**config.mk**
```make
export PLATFORM = ihp-sg13g2
export DESIGN_NAME = mem_port_arbiter
export DESIGN_NICKNAME = d
export VERILOG_FILES = /design/src/rtl/mem_port_arbiter.sv
export SDC_FILE = /design/constraint.sdc
export NUM_CORES = 1
export LEC_CHECK = 0
export BUFFER_PORTS_ARGS = -buffer_cell sg13g2_buf_2
export CAP_MARGIN = 25
export CORE_MARGIN = 25
export CORE_UTILIZATION = 30
export DETAILED_ROUTE_END_ITERATION = 12
export GPL_TIMING_DRIVEN = 0
export HOLD_SLACK_MARGIN = 0.08
export SYNTH_ARGS = -nofsm -noshare
export SYNTH_HDL_FRONTEND = slang
export SYNTH_SLANG_ARGS = --single-unit
```
**constraint.sdc**
```tcl
create_clock -name clk -period 1.05 [get_ports clk]
set_input_delay 0.21 -clock clk [delete_from_list [all_inputs] [get_ports clk]]
set_output_delay 0.21 -clock clk [all_outputs]
set_load 0.01 [all_outputs]
```
**src/rtl/mem_port_arbiter.sv**
```systemverilog
// Round-robin arbiter sharing one word-wide Ram port between two requesters.
// Each transaction takes IDLE -> ACCESS -> RESP, with registered read data and a one-cycle ack.
module mem_port_arbiter #(
  parameter int unsigned ADDR_W = 32,
  parameter int unsigned DATA_W = 32
) (
  input  logic              clk,
  input  logic              rst_n,
  input  logic              req0,
  input  logic              we0,
  input  logic [ADDR_W-1:0] addr0,
  input  logic [DATA_W-1:0] wdata0,
  output logic              ack0,
  output logic [DATA_W-1:0] rdata0,
  input  logic              req1,
  input  logic              we1,
  input  logic [ADDR_W-1:0] addr1,
  input  logic [DATA_W-1:0] wdata1,
  output logic              ack1,
  output logic [DATA_W-1:0] rdata1,
  output logic [ADDR_W-1:0] mem_addr,
  output logic              mem_write_enable,
  output logic [DATA_W-1:0] mem_wdata,
  input  logic [DATA_W-1:0] mem_rdata,
  output logic              busy
);

  typedef enum logic [1:0] {IDLE, ACCESS, RESP} state_e;

  state_e            state_q, state_d;
  logic              grant_q, grant_d;
  logic              last_grant_q, last_grant_d;
  logic              ack0_q, ack0_d;
  logic              ack1_q, ack1_d;
  logic [DATA_W-1:0] rdata0_q, rdata0_d;
  logic [DATA_W-1:0] rdata1_q, rdata1_d;
  logic              sel_we;

  assign sel_we = grant_q ? we1 : we0;

  always_comb begin
    state_d      = state_q;
    grant_d      = grant_q;
    last_grant_d = last_grant_q;
    ack0_d       = 1'b0;
    ack1_d       = 1'b0;
    rdata0_d     = rdata0_q;
    rdata1_d     = rdata1_q;
    case (state_q)
      IDLE: begin
        if (req0 && req1) begin
          grant_d = ~last_grant_q;
          state_d = ACCESS;
        end else if (req0) begin
          grant_d = 1'b0;
          state_d = ACCESS;
        end else if (req1) begin
          grant_d = 1'b1;
          state_d = ACCESS;
        end
      end
      ACCESS: begin
        last_grant_d = grant_q;
        if (!sel_we) begin
          if (grant_q) rdata1_d = mem_rdata;
          else         rdata0_d = mem_rdata;
        end
        ack0_d  = ~grant_q;
        ack1_d  = grant_q;
        state_d = RESP;
      end
      RESP:    state_d = IDLE;
      default: state_d = IDLE;
    endcase
  end

  always_ff @(posedge clk or negedge rst_n) begin
    if (!rst_n) begin
      state_q      <= IDLE;
      grant_q      <= 1'b0;
      last_grant_q <= 1'b1;
      ack0_q       <= 1'b0;
      ack1_q       <= 1'b0;
      rdata0_q     <= '0;
      rdata1_q     <= '0;
    end else begin
      state_q      <= state_d;
      grant_q      <= grant_d;
      last_grant_q <= last_grant_d;
      ack0_q       <= ack0_d;
      ack1_q       <= ack1_d;
      rdata0_q     <= rdata0_d;
      rdata1_q     <= rdata1_d;
    end
  end

  // Port mux is gated by state so the idle requester never leaks onto the Ram bus
  always_comb begin
    mem_addr         = '0;
    mem_wdata        = '0;
    mem_write_enable = 1'b0;
    if (state_q == ACCESS) begin
      mem_addr         = grant_q ? addr1  : addr0;
      mem_wdata        = grant_q ? wdata1 : wdata0;
      mem_write_enable = sel_we;
    end
  end

  assign ack0   = ack0_q;
  assign ack1   = ack1_q;
  assign rdata0 = rdata0_q;
  assign rdata1 = rdata1_q;
  assign busy   = (state_q != IDLE);

endmodule
```
Word-level counts from Yosys, hierarchy flattened

Index checks and enable logic that the tools add are counted.

Output and inout port bits: 132
Bits of input ports: 166
Bits in registers: 70
Logic and storage cells: 34

Muxes and demuxes: 15
Eq/ne operators: 2
Bitwise operators: 3
Reduce and logical (&&, ||, !) cells: 7

Operator list:

| cell                 | count |
|---|---|
| $mux W32             | 4 |
| $mux W1              | 7 |
| $mux W2              | 3 |
| $reduce_and A3 Y1    | 2 |
| $ne A4 B4 Y1 const B | 1 |
| $pmux W2 S2          | 1 |
| $not A1 Y1           | 3 |
| $reduce_bool A3 Y1   | 1 |
| $eq A2 B1 Y1 const B | 1 |
| $logic_not A2 Y1     | 1 |
| $reduce_and A2 Y1    | 1 |
| $reduce_bool A2 Y1   | 1 |
| $logic_and A1 B1 Y1  | 1 |

Longest topological paths before layout

Gate-level depths: netlist of the first run.

Word-level depth: 4
Gate-level depth with buffers: 6
Depth with buffers taken out: 3

Worst setup path after synthesis of the first run

OpenSTA, ideal clock, no wires.

Kind: reg-to-reg
Start point: register state_q[1]
End point: register rdata1_q[10], in the netlist rdata1[10]
Stages on the path, launching flop included: 6
Arrival: 0.848 ns
Data required time: 0.928 ns
Clock period less this slack: 0.970 ns
Library setup time: 0.122 ns
Path buffers: 2
Slack: 0.080 ns
Cell sequence: dfrbpq_1 -> nand2b_1 -> buf_2 -> nor3_2 -> buf_8 -> mux2_1

Cells in the longest elaborated chain, start to end: 2

RTL lines:

| what                               | line | RTL |
|---|---|---|
| start: declaration                 | 30   | `state_e state_q, state_d;` |
| start signal: assignment           | 87   | `state_q <= state_d;` |
| $eq A2 B1 Y1                       | 49   | `case (state_q)` |
| $reduce_and A3 Y1 (no source line) | n/a  |  |
| end signal: assignment             | 93   | `rdata1_q <= rdata1_d;` |
| end: declaration                   | 36   | `logic [DATA_W-1:0] rdata1_q, rdata1_d;` |

Every way passes these cells.
A chain may end at the register's enable or synchronous reset.

Final worst setup path of the first run

Start point: register state_q[1]
End point: output port mem_addr[21]

Cells in the longest elaborated chain, start to end: 2

RTL lines:

| what             | line | RTL |
|---|---|---|
| $eq A2 B1 Y1     | 102  | `if (state_q == ACCESS) begin` |
| $mux W32         | 102  |  |
| end: declaration | 21   | `output logic [ADDR_W-1:0] mem_addr,` |

Every way passes these cells.

==> results of run 1 <==
==> repair_timing <==
item                                    CTS  global route
setup buffers                            19             7
gates resized for setup                 202            83
pin swaps                                 7            20
endpoints found under the setup margin  121           137
==> power by group <==
part / switching [uW] / internal, uW / total [uW]
sequential: 452 / 5430 / 5880
combinational: 3700 / 4920 / 8620
clock: 941 / 2300 / 3250
total: 5090 / 12700 / 17700
==> stage by stage <==
step	total power [uW]	setup slack [ns]	area [sq um]	cells
after floorplan	8330	0.0804	6550	375
after global placement	10800	-0.254	9250	672
after detailed placement	11200	-0.439	9520	710
after CTS	16900	-0.265	12000	755
after global routing	18500	-0.345	12600	763
final	17700	-0.293	12600	763
==> final timing paths <==
check | startpoint | to | slack [ns]
max in group asynchronous | rst_n | rdata1[2] | 0.11
min reg2reg | last_grant_q | last_grant_q | 0.30
max | state_q[1] | mem_addr[21] | -0.29
max reg2reg | state_q[1] | rdata1[27] | -0.17
min | req1 | state_q[0] | 0.11
min in group asynchronous | rst_n | rdata1[30] | 0.24
==> worst max-delay path: cells and delay by family (launching register included) <==
family                 cells  cell delay, ns
and+or+nand+nor            1            0.10
DFF                        1            0.17
AOI/OAI and AO/OA          1            0.07
buffers and inverters      6            0.49
==> per-layer routing <==
layer	GRT usage [%]	up-vias	wire length, um	part of all wire [%]
Metal5	0	-	4	0.014
Metal4	0	2	1080	3.9
Metal3	14.9	165	13200	47
Metal2	20.9	2100	13600	49
Metal1	-	2086	-	-
==> cells by family (layout without fill, tap and decap cells) <==
kind of cell	after synthesis	count (layout)	synth area share, %
AOI/OAI and AO/OA	70	70	9.69
buffers and inverters	35	423	4.93
DFF	70	70	52.3
muxes	64	64	17.7
and+or+nand+nor	136	136	15.3
==> area by class of cell <==
| cell class | instances | area share, % |
|---|---|---|
| sequential | 70 | 27.2 |
| inverter | 5 | 0.259 |
| timing repair buffer | 362 | 33.7 |
| clock buffer | 17 | 5.93 |
| buffer | 29 | 6.55 |
| multi-input combinational | 270 | 26.0 |
| clock inverter | 10 | 0.431 |
==> sequential cells by signal, summed over array words and instances, names as in the netlist <==
signal and flops:
state_q 2, rdata0 32, rdata1 32, ack0 1
ack1 1, grant_q 1, last_grant_q 1
==> Yosys cell counts, types with 2 or more instances <==
cell type  count
buf_1         20
mux2_1        64
a21oi_1       67
dfrbpq_1      70
buf_2          4
buf_8          3
nor2_1         2
nand2_1      130
buf_4          3
o21ai_1        3
inv_1          5
==> flow_metrics.env, run 1 <==
export IMPL_status="complete, but fails checks"
export IMPL_violations="max-fanout violations, negative setup slack"
export IMPL_route_detailed_drc=0
export IMPL_fin_crit_ns=1.34
export IMPL_slew_viol_final=0
export IMPL_finalCritPeriodShare_pct=128
export IMPL_synth_top_area_share_pct=52.3
export IMPL_grt_total_usage_pct=8.80
export IMPL_finalClockSkew_ns=0.00428
export IMPL_hold_depth=3
export IMPL_timing_setup_tns_ns=-20.79
export IMPL_final_common_cell="buf_2"
export IMPL_tightest_slew_ns=0.231
export IMPL_die_area_sq_um=39100
export IMPL_slowest_delay_ns=0.17
export IMPL_crit_path_frequent_cell="buf_16"
export IMPL_arrival_ns=1.13
export IMPL_crit_type="reg2out"
export IMPL_viasPerCell=5.71
export IMPL_path_cells="nand2b_1 > buf_8 > buf_16 > buf_16 > buf_16 > buf_16 > a21oi_2 > buf_2"
export IMPL_io_buffers=297
export IMPL_r2r_cells=10
export IMPL_crit_required_ns=0.84
export IMPL_syn_to_final_growth_pct=92.7
export IMPL_max_slew_margin_pct=90.8
export IMPL_setup_slack_ns=-0.293
export IMPL_multi_input_area_sq_um=3280
export IMPL_worst_setup_path_end_kind="output port"
export IMPL_final_cell_mix="buf_2, nand2_1, dfrbpq_1, mux2_1, a21oi_2"
export IMPL_clk_latency_ns=0.29
export IMPL_utilization_pct=59.7
export IMPL_fillers=1004
export IMPL_ioPinCount=298
export IMPL_die_w_um=198
export IMPL_place_gp_congestion=0.632
export IMPL_cp_max_fo=8
export IMPL_fp_dieH_um=198
export IMPL_synthCells=375
export IMPL_vdd_ir_drop_max_uv=16400
export IMPL_grt_max_degree=17
export IMPL_clockRootBuffer="buf_8"
export IMPL_min_path_type="in2reg"
export IMPL_yosysTopAreaCell="dfrbpq_1"
export IMPL_start_util_pct=31.0
export IMPL_drv_fanout=1
export IMPL_drive_gt1_share_pct=65.5
export IMPL_wirelength_um=27900
export IMPL_ys_warn_count=1
export IMPL_clk_path_buf_depth=2
export IMPL_core_area_sq_um=21200
export IMPL_cts_tree="done"
export IMPL_finalSetupViolCount=127
export IMPL_grt_antenna_before_repair=0
export IMPL_first_iter_violations=280
export IMPL_ant_nets=0
export IMPL_cts_buffers=17
export IMPL_synth_nets=541
export IMPL_ys_flop_type="dfrbpq_1"
export IMPL_n_antenna_cell=0
export IMPL_syn_area_per_cell_sq_um=17.5
export IMPL_ys_seq_area_share_pct=52.3
export IMPL_wire_per_inst_um=36.5
export IMPL_grt_ovfl_total=0
export IMPL_grt_pass1_wl_um=36800
export IMPL_fin_nets=921
export IMPL_dr_pass1_iters=4
export IMPL_ys_ff_latch=70
export IMPL_nWellTaps=0
export IMPL_grt_pass1_vias=4381
export IMPL_maxCapViolCount=0
export IMPL_seq_area_sq_um=3430
export IMPL_htree_levels=4
export IMPL_leakagePower_uw=0.696
export IMPL_std_cell_rows=38
export IMPL_clk_pin_slew_worst_paths_ns=0.03
export IMPL_netlist_area_sq_um=6550
export IMPL_hold_worst_slack_ns=0.114
export IMPL_hold_viol=0
export IMPL_start_kind="register"
export IMPL_max_freq_mhz=745
export IMPL_slowest_stage="dfrbpq_1"
export IMPL_synthTopCellsByArea="dfrbpq_1, mux2_1, nand2_1, a21oi_1, buf_1"
export IMPL_ys_types=15
export IMPL_p_per_area_nw_per_um2=1400
export IMPL_vias=4353
export IMPL_cts_sinks=70
export IMPL_rsz0062_at_grt="true"
export IMPL_cts_hold_buf=0
export IMPL_hpwl_um=21200
(Power assumes the default switching activity.)
==> run 2: changes to the inputs <==
--- a/config.mk
+++ b/config.mk
@@ -5,6 +5,7 @@
 export SDC_FILE = /design/constraint.sdc
 export NUM_CORES = 1
 export LEC_CHECK = 0
+export ABC_AREA = 1
 export BUFFER_PORTS_ARGS = -buffer_cell sg13g2_buf_2
 export CAP_MARGIN = 25
 export CORE_MARGIN = 25
==> run 2 against run 1 <==
Effect of this change:
- the run still ends with max-fanout violations, negative setup slack unresolved
- design area fell by 1.4%
- combinational power fell by 18%
- clock power about the same
- first-iteration DRC count fell by 25%
- synthesized area up 4.8%
- clock skew increased by 0.0071 ns
- via count up 5.1%
- synthesized cell count increased by 37%
- global-route usage rose by 0.15 points
- core utilization is 3.6 points lower
- setup slack lost 0.097 ns
- sequential share of layout area rose by 0.40 points
- largest power group unchanged
==> flow_metrics.env, run 2 <==
export IMPL_ys_seq_area_share_pct=49.9
export IMPL_use_metal2_pct=19.8
export IMPL_max_freq_mhz=695
export IMPL_grt_pass1_wl_um=38500
export IMPL_synth_top_area_share_pct=49.9
export IMPL_fp_dieH_um=201
export IMPL_clk_latency_ns=0.30
export IMPL_finalSetupViolCount=127
export IMPL_netlist_area_sq_um=6870
export IMPL_placedCellCount=854
export IMPL_total_power_uw=16100
export IMPL_wl_metal3_um=14100
export IMPL_final_cell_mix="buf_2, nand2_1, inv_1, dfrbpq_1, o21ai_1"
export IMPL_finalCritPeriodShare_pct=137
export IMPL_ys_warn_count=1
export IMPL_cp_max_fo=8
export IMPL_route_metal4_wl_um=572
export IMPL_die_w_um=201
export IMPL_status="complete, but fails checks"
export IMPL_maxCapViolCount=0
export IMPL_viasPerCell=4.89
export IMPL_fin_nets=1093
export IMPL_die_area_sq_um=40500
export IMPL_hold_worst_slack_ns=0.0917
export IMPL_synth_commonest_cells="nand2_1, inv_1, dfrbpq_1"
export IMPL_wire_per_inst_um=29.8
export IMPL_final_cells=935
export IMPL_syn_area_per_cell_sq_um=13.4
export IMPL_crit_required_ns=0.84
export IMPL_io_buffers=297
export IMPL_synth_nets=680
export IMPL_fillers=1283
export IMPL_seq_area_sq_um=3430
export IMPL_place_gp_congestion=0.640
export IMPL_max_slew_margin_pct=90.2
export IMPL_grt_metal4_usage_pct=0.199
export IMPL_worst_setup_path_end_kind="output port"
export IMPL_arrival_ns=1.23
export IMPL_clockRootBuffer="buf_8"
export IMPL_grtUsagemetal3_pct=16.2
export IMPL_ant_nets=0
export IMPL_slowest_delay_ns=0.19
export IMPL_ioPinCount=298
export IMPL_vdd_ir_drop_max_uv=22300
export IMPL_hold_viol=0
export IMPL_grt_ovfl_total=0
export IMPL_tightest_slew_ns=0.246
export IMPL_drv_fanout=1
export IMPL_final_common_cell="buf_2"
export IMPL_slowest_stage="dfrbpq_2"
export IMPL_place_area_sq_um=9870
export IMPL_cts_tree="done"
export IMPL_drive_gt1_share_pct=46.5
export IMPL_ys_flop_type="dfrbpq_1"
export IMPL_crit_type="reg2out"
export IMPL_wl_metal2_um=13200
export IMPL_grt_max_degree=17
export IMPL_hpwl_um=22900
export IMPL_vias=4575
export IMPL_fin_area_sq_um=12500
export IMPL_grt_pass1_vias=4809
export IMPL_grt_total_usage_pct=8.95
export IMPL_cts_sinks=70
export IMPL_ys_types=16
export IMPL_start_util_pct=30.9
export IMPL_violations="max-fanout violations, negative setup slack"
export IMPL_gr_max_usage_layer="Metal2"
export IMPL_dr_pass1_iters=4
export IMPL_std_cell_rows=39
export IMPL_n_antenna_cell=0
export IMPL_path_cells="inv_2 > nand3_1 > buf_2 > buf_2 > buf_2 > buf_4 > o21ai_1 > buf_2"
export IMPL_leakagePower_uw=0.724
export IMPL_timing_setup_tns_ns=-30.69
export IMPL_core_area_sq_um=22200
export IMPL_grt_antenna_before_repair=0
export IMPL_crit_path_frequent_cell="buf_2"
export IMPL_cts_buffers=17
export IMPL_yosysTopAreaCell="dfrbpq_1"
export IMPL_setup_slack_ns=-0.389
export IMPL_multi_input_area_sq_um=2820
export IMPL_synthTopCellsByArea="dfrbpq_1, nand2_1, o21ai_1, inv_1, nand3_1"
export IMPL_clk_pin_slew_worst_paths_ns=0.03
export IMPL_synth_most_common_cell="nand2_1"
export IMPL_fin_crit_ns=1.44
export IMPL_finalClockSkew_ns=0.0114
export IMPL_slew_viol_final=0
export IMPL_ys_ff_latch=70
export IMPL_route_detailed_drc=0
export IMPL_rsz0062_at_grt="true"
export IMPL_clk_path_buf_depth=2
export IMPL_htree_levels=4
export IMPL_first_iter_violations=210
export IMPL_min_path_type="in2reg"
export IMPL_wirelength_um=27900
export IMPL_syn_to_final_growth_pct=81.5
export IMPL_start_kind="register"
export IMPL_p_per_area_nw_per_um2=1290
export IMPL_nWellTaps=0
export IMPL_synthCells=514
[run 2: changes by cell type in the layout (fill, tap and decap cells not counted), sizes merged, moves of 2 or more]
| cell | previous run | this run |
|---|---|---|
| a21oi | 67 | 1 |
| buf | 408 | 424 |
| nand2 | 130 | 234 |
| o21ai | 3 | 66 |
| mux2 | 64 | 0 |
| inv | 15 | 83 |
| nand3 | 0 | 33 |
| nor2 | 2 | 4 |
| dlygate4sd3 | 0 | 18 |
[run 2: metrics by stage]
| step | worst slack [ns] | util (%) |
|---|---|---|
| global placement | -0.303 | 43.0 |
| CTS | -0.422 | 54.4 |
| detailed placement | -0.749 | 44.4 |
| global route | -0.505 | 56.1 |
| floorplan | 0.103 | - |
| finish | -0.389 | 56.1 |
[run 2: cell type report]
| type | count | share of cell area (%) |
|---|---|---|
| repair buffers | 397 | 35.2 |
| multi-input cells | 340 | 22.6 |
| clock inverters | 10 | 0.437 |
| flip-flops and latches | 70 | 27.6 |
| plain buffers | 28 | 4.98 |
| clock buffers | 17 | 6.01 |
| inverters | 73 | 3.23 |
[run 2: logic make-up (layout without fill, tap and decap cells)]
kind of cell           count (synthesis)  in the layout  synth area share, %
AO/OA/AOI/OAI                         68             68                 9.04
buffers and inverters                104            525                 11.1
AND/OR/NAND/NOR                      272            272                 30.0
flip-flops                            70             70                 49.9
[run 2: repair_timing]
action / in CTS / in global routing
hold endpoints to repair: 13 / 7
gates cloned: 0 / 0
endpoints found under the setup margin: 122 / 122
setup buffers: 31 / 12
hold buffers: 13 / 5
resized for setup: 133 / 45
pin swaps: 12 / 10
[run 2: final timing paths]
kind | from | to | slack (ns) | cells after the start
min | mem_rdata[0] | rdata1[0] | 0.09 | 3
min in group asynchronous | rst_n | rdata1[27] | 0.24 | 2
max reg2reg | grant_q | rdata0[21] | -0.23 | 13
max in group asynchronous | rst_n | rdata0[26] | 0.28 | 4
min reg2reg | rdata0[16] | rdata0[16] | 0.28 | 2
max | state_q[1] | mem_addr[17] | -0.39 | 8
[run 2: critical path, delay by kind of cell, from the launching register on]
kind | cells | cell delay (ns)
compound gates | 1 | 0.10
buf+inv | 6 | 0.54
flops | 1 | 0.19
simple gates | 1 | 0.10
[run 2: power breakdown]
group / total [uW] / switching [uW] / internal (uW)
clock: 3270 / 958 / 2310
sequential: 5780 / 427 / 5360
combinational: 7090 / 3300 / 3790
total: 16100 / 4690 / 11400
[run 2: metal layers]
| layer | part of all wire [%] | up-vias |
|---|---|---|
| Metal1 | - | 2473 |
| Metal5 | 0 | - |
| Metal4 | 2.1 | 0 |
| Metal2 | 47 | 2021 |
| Metal3 | 51 | 81 |
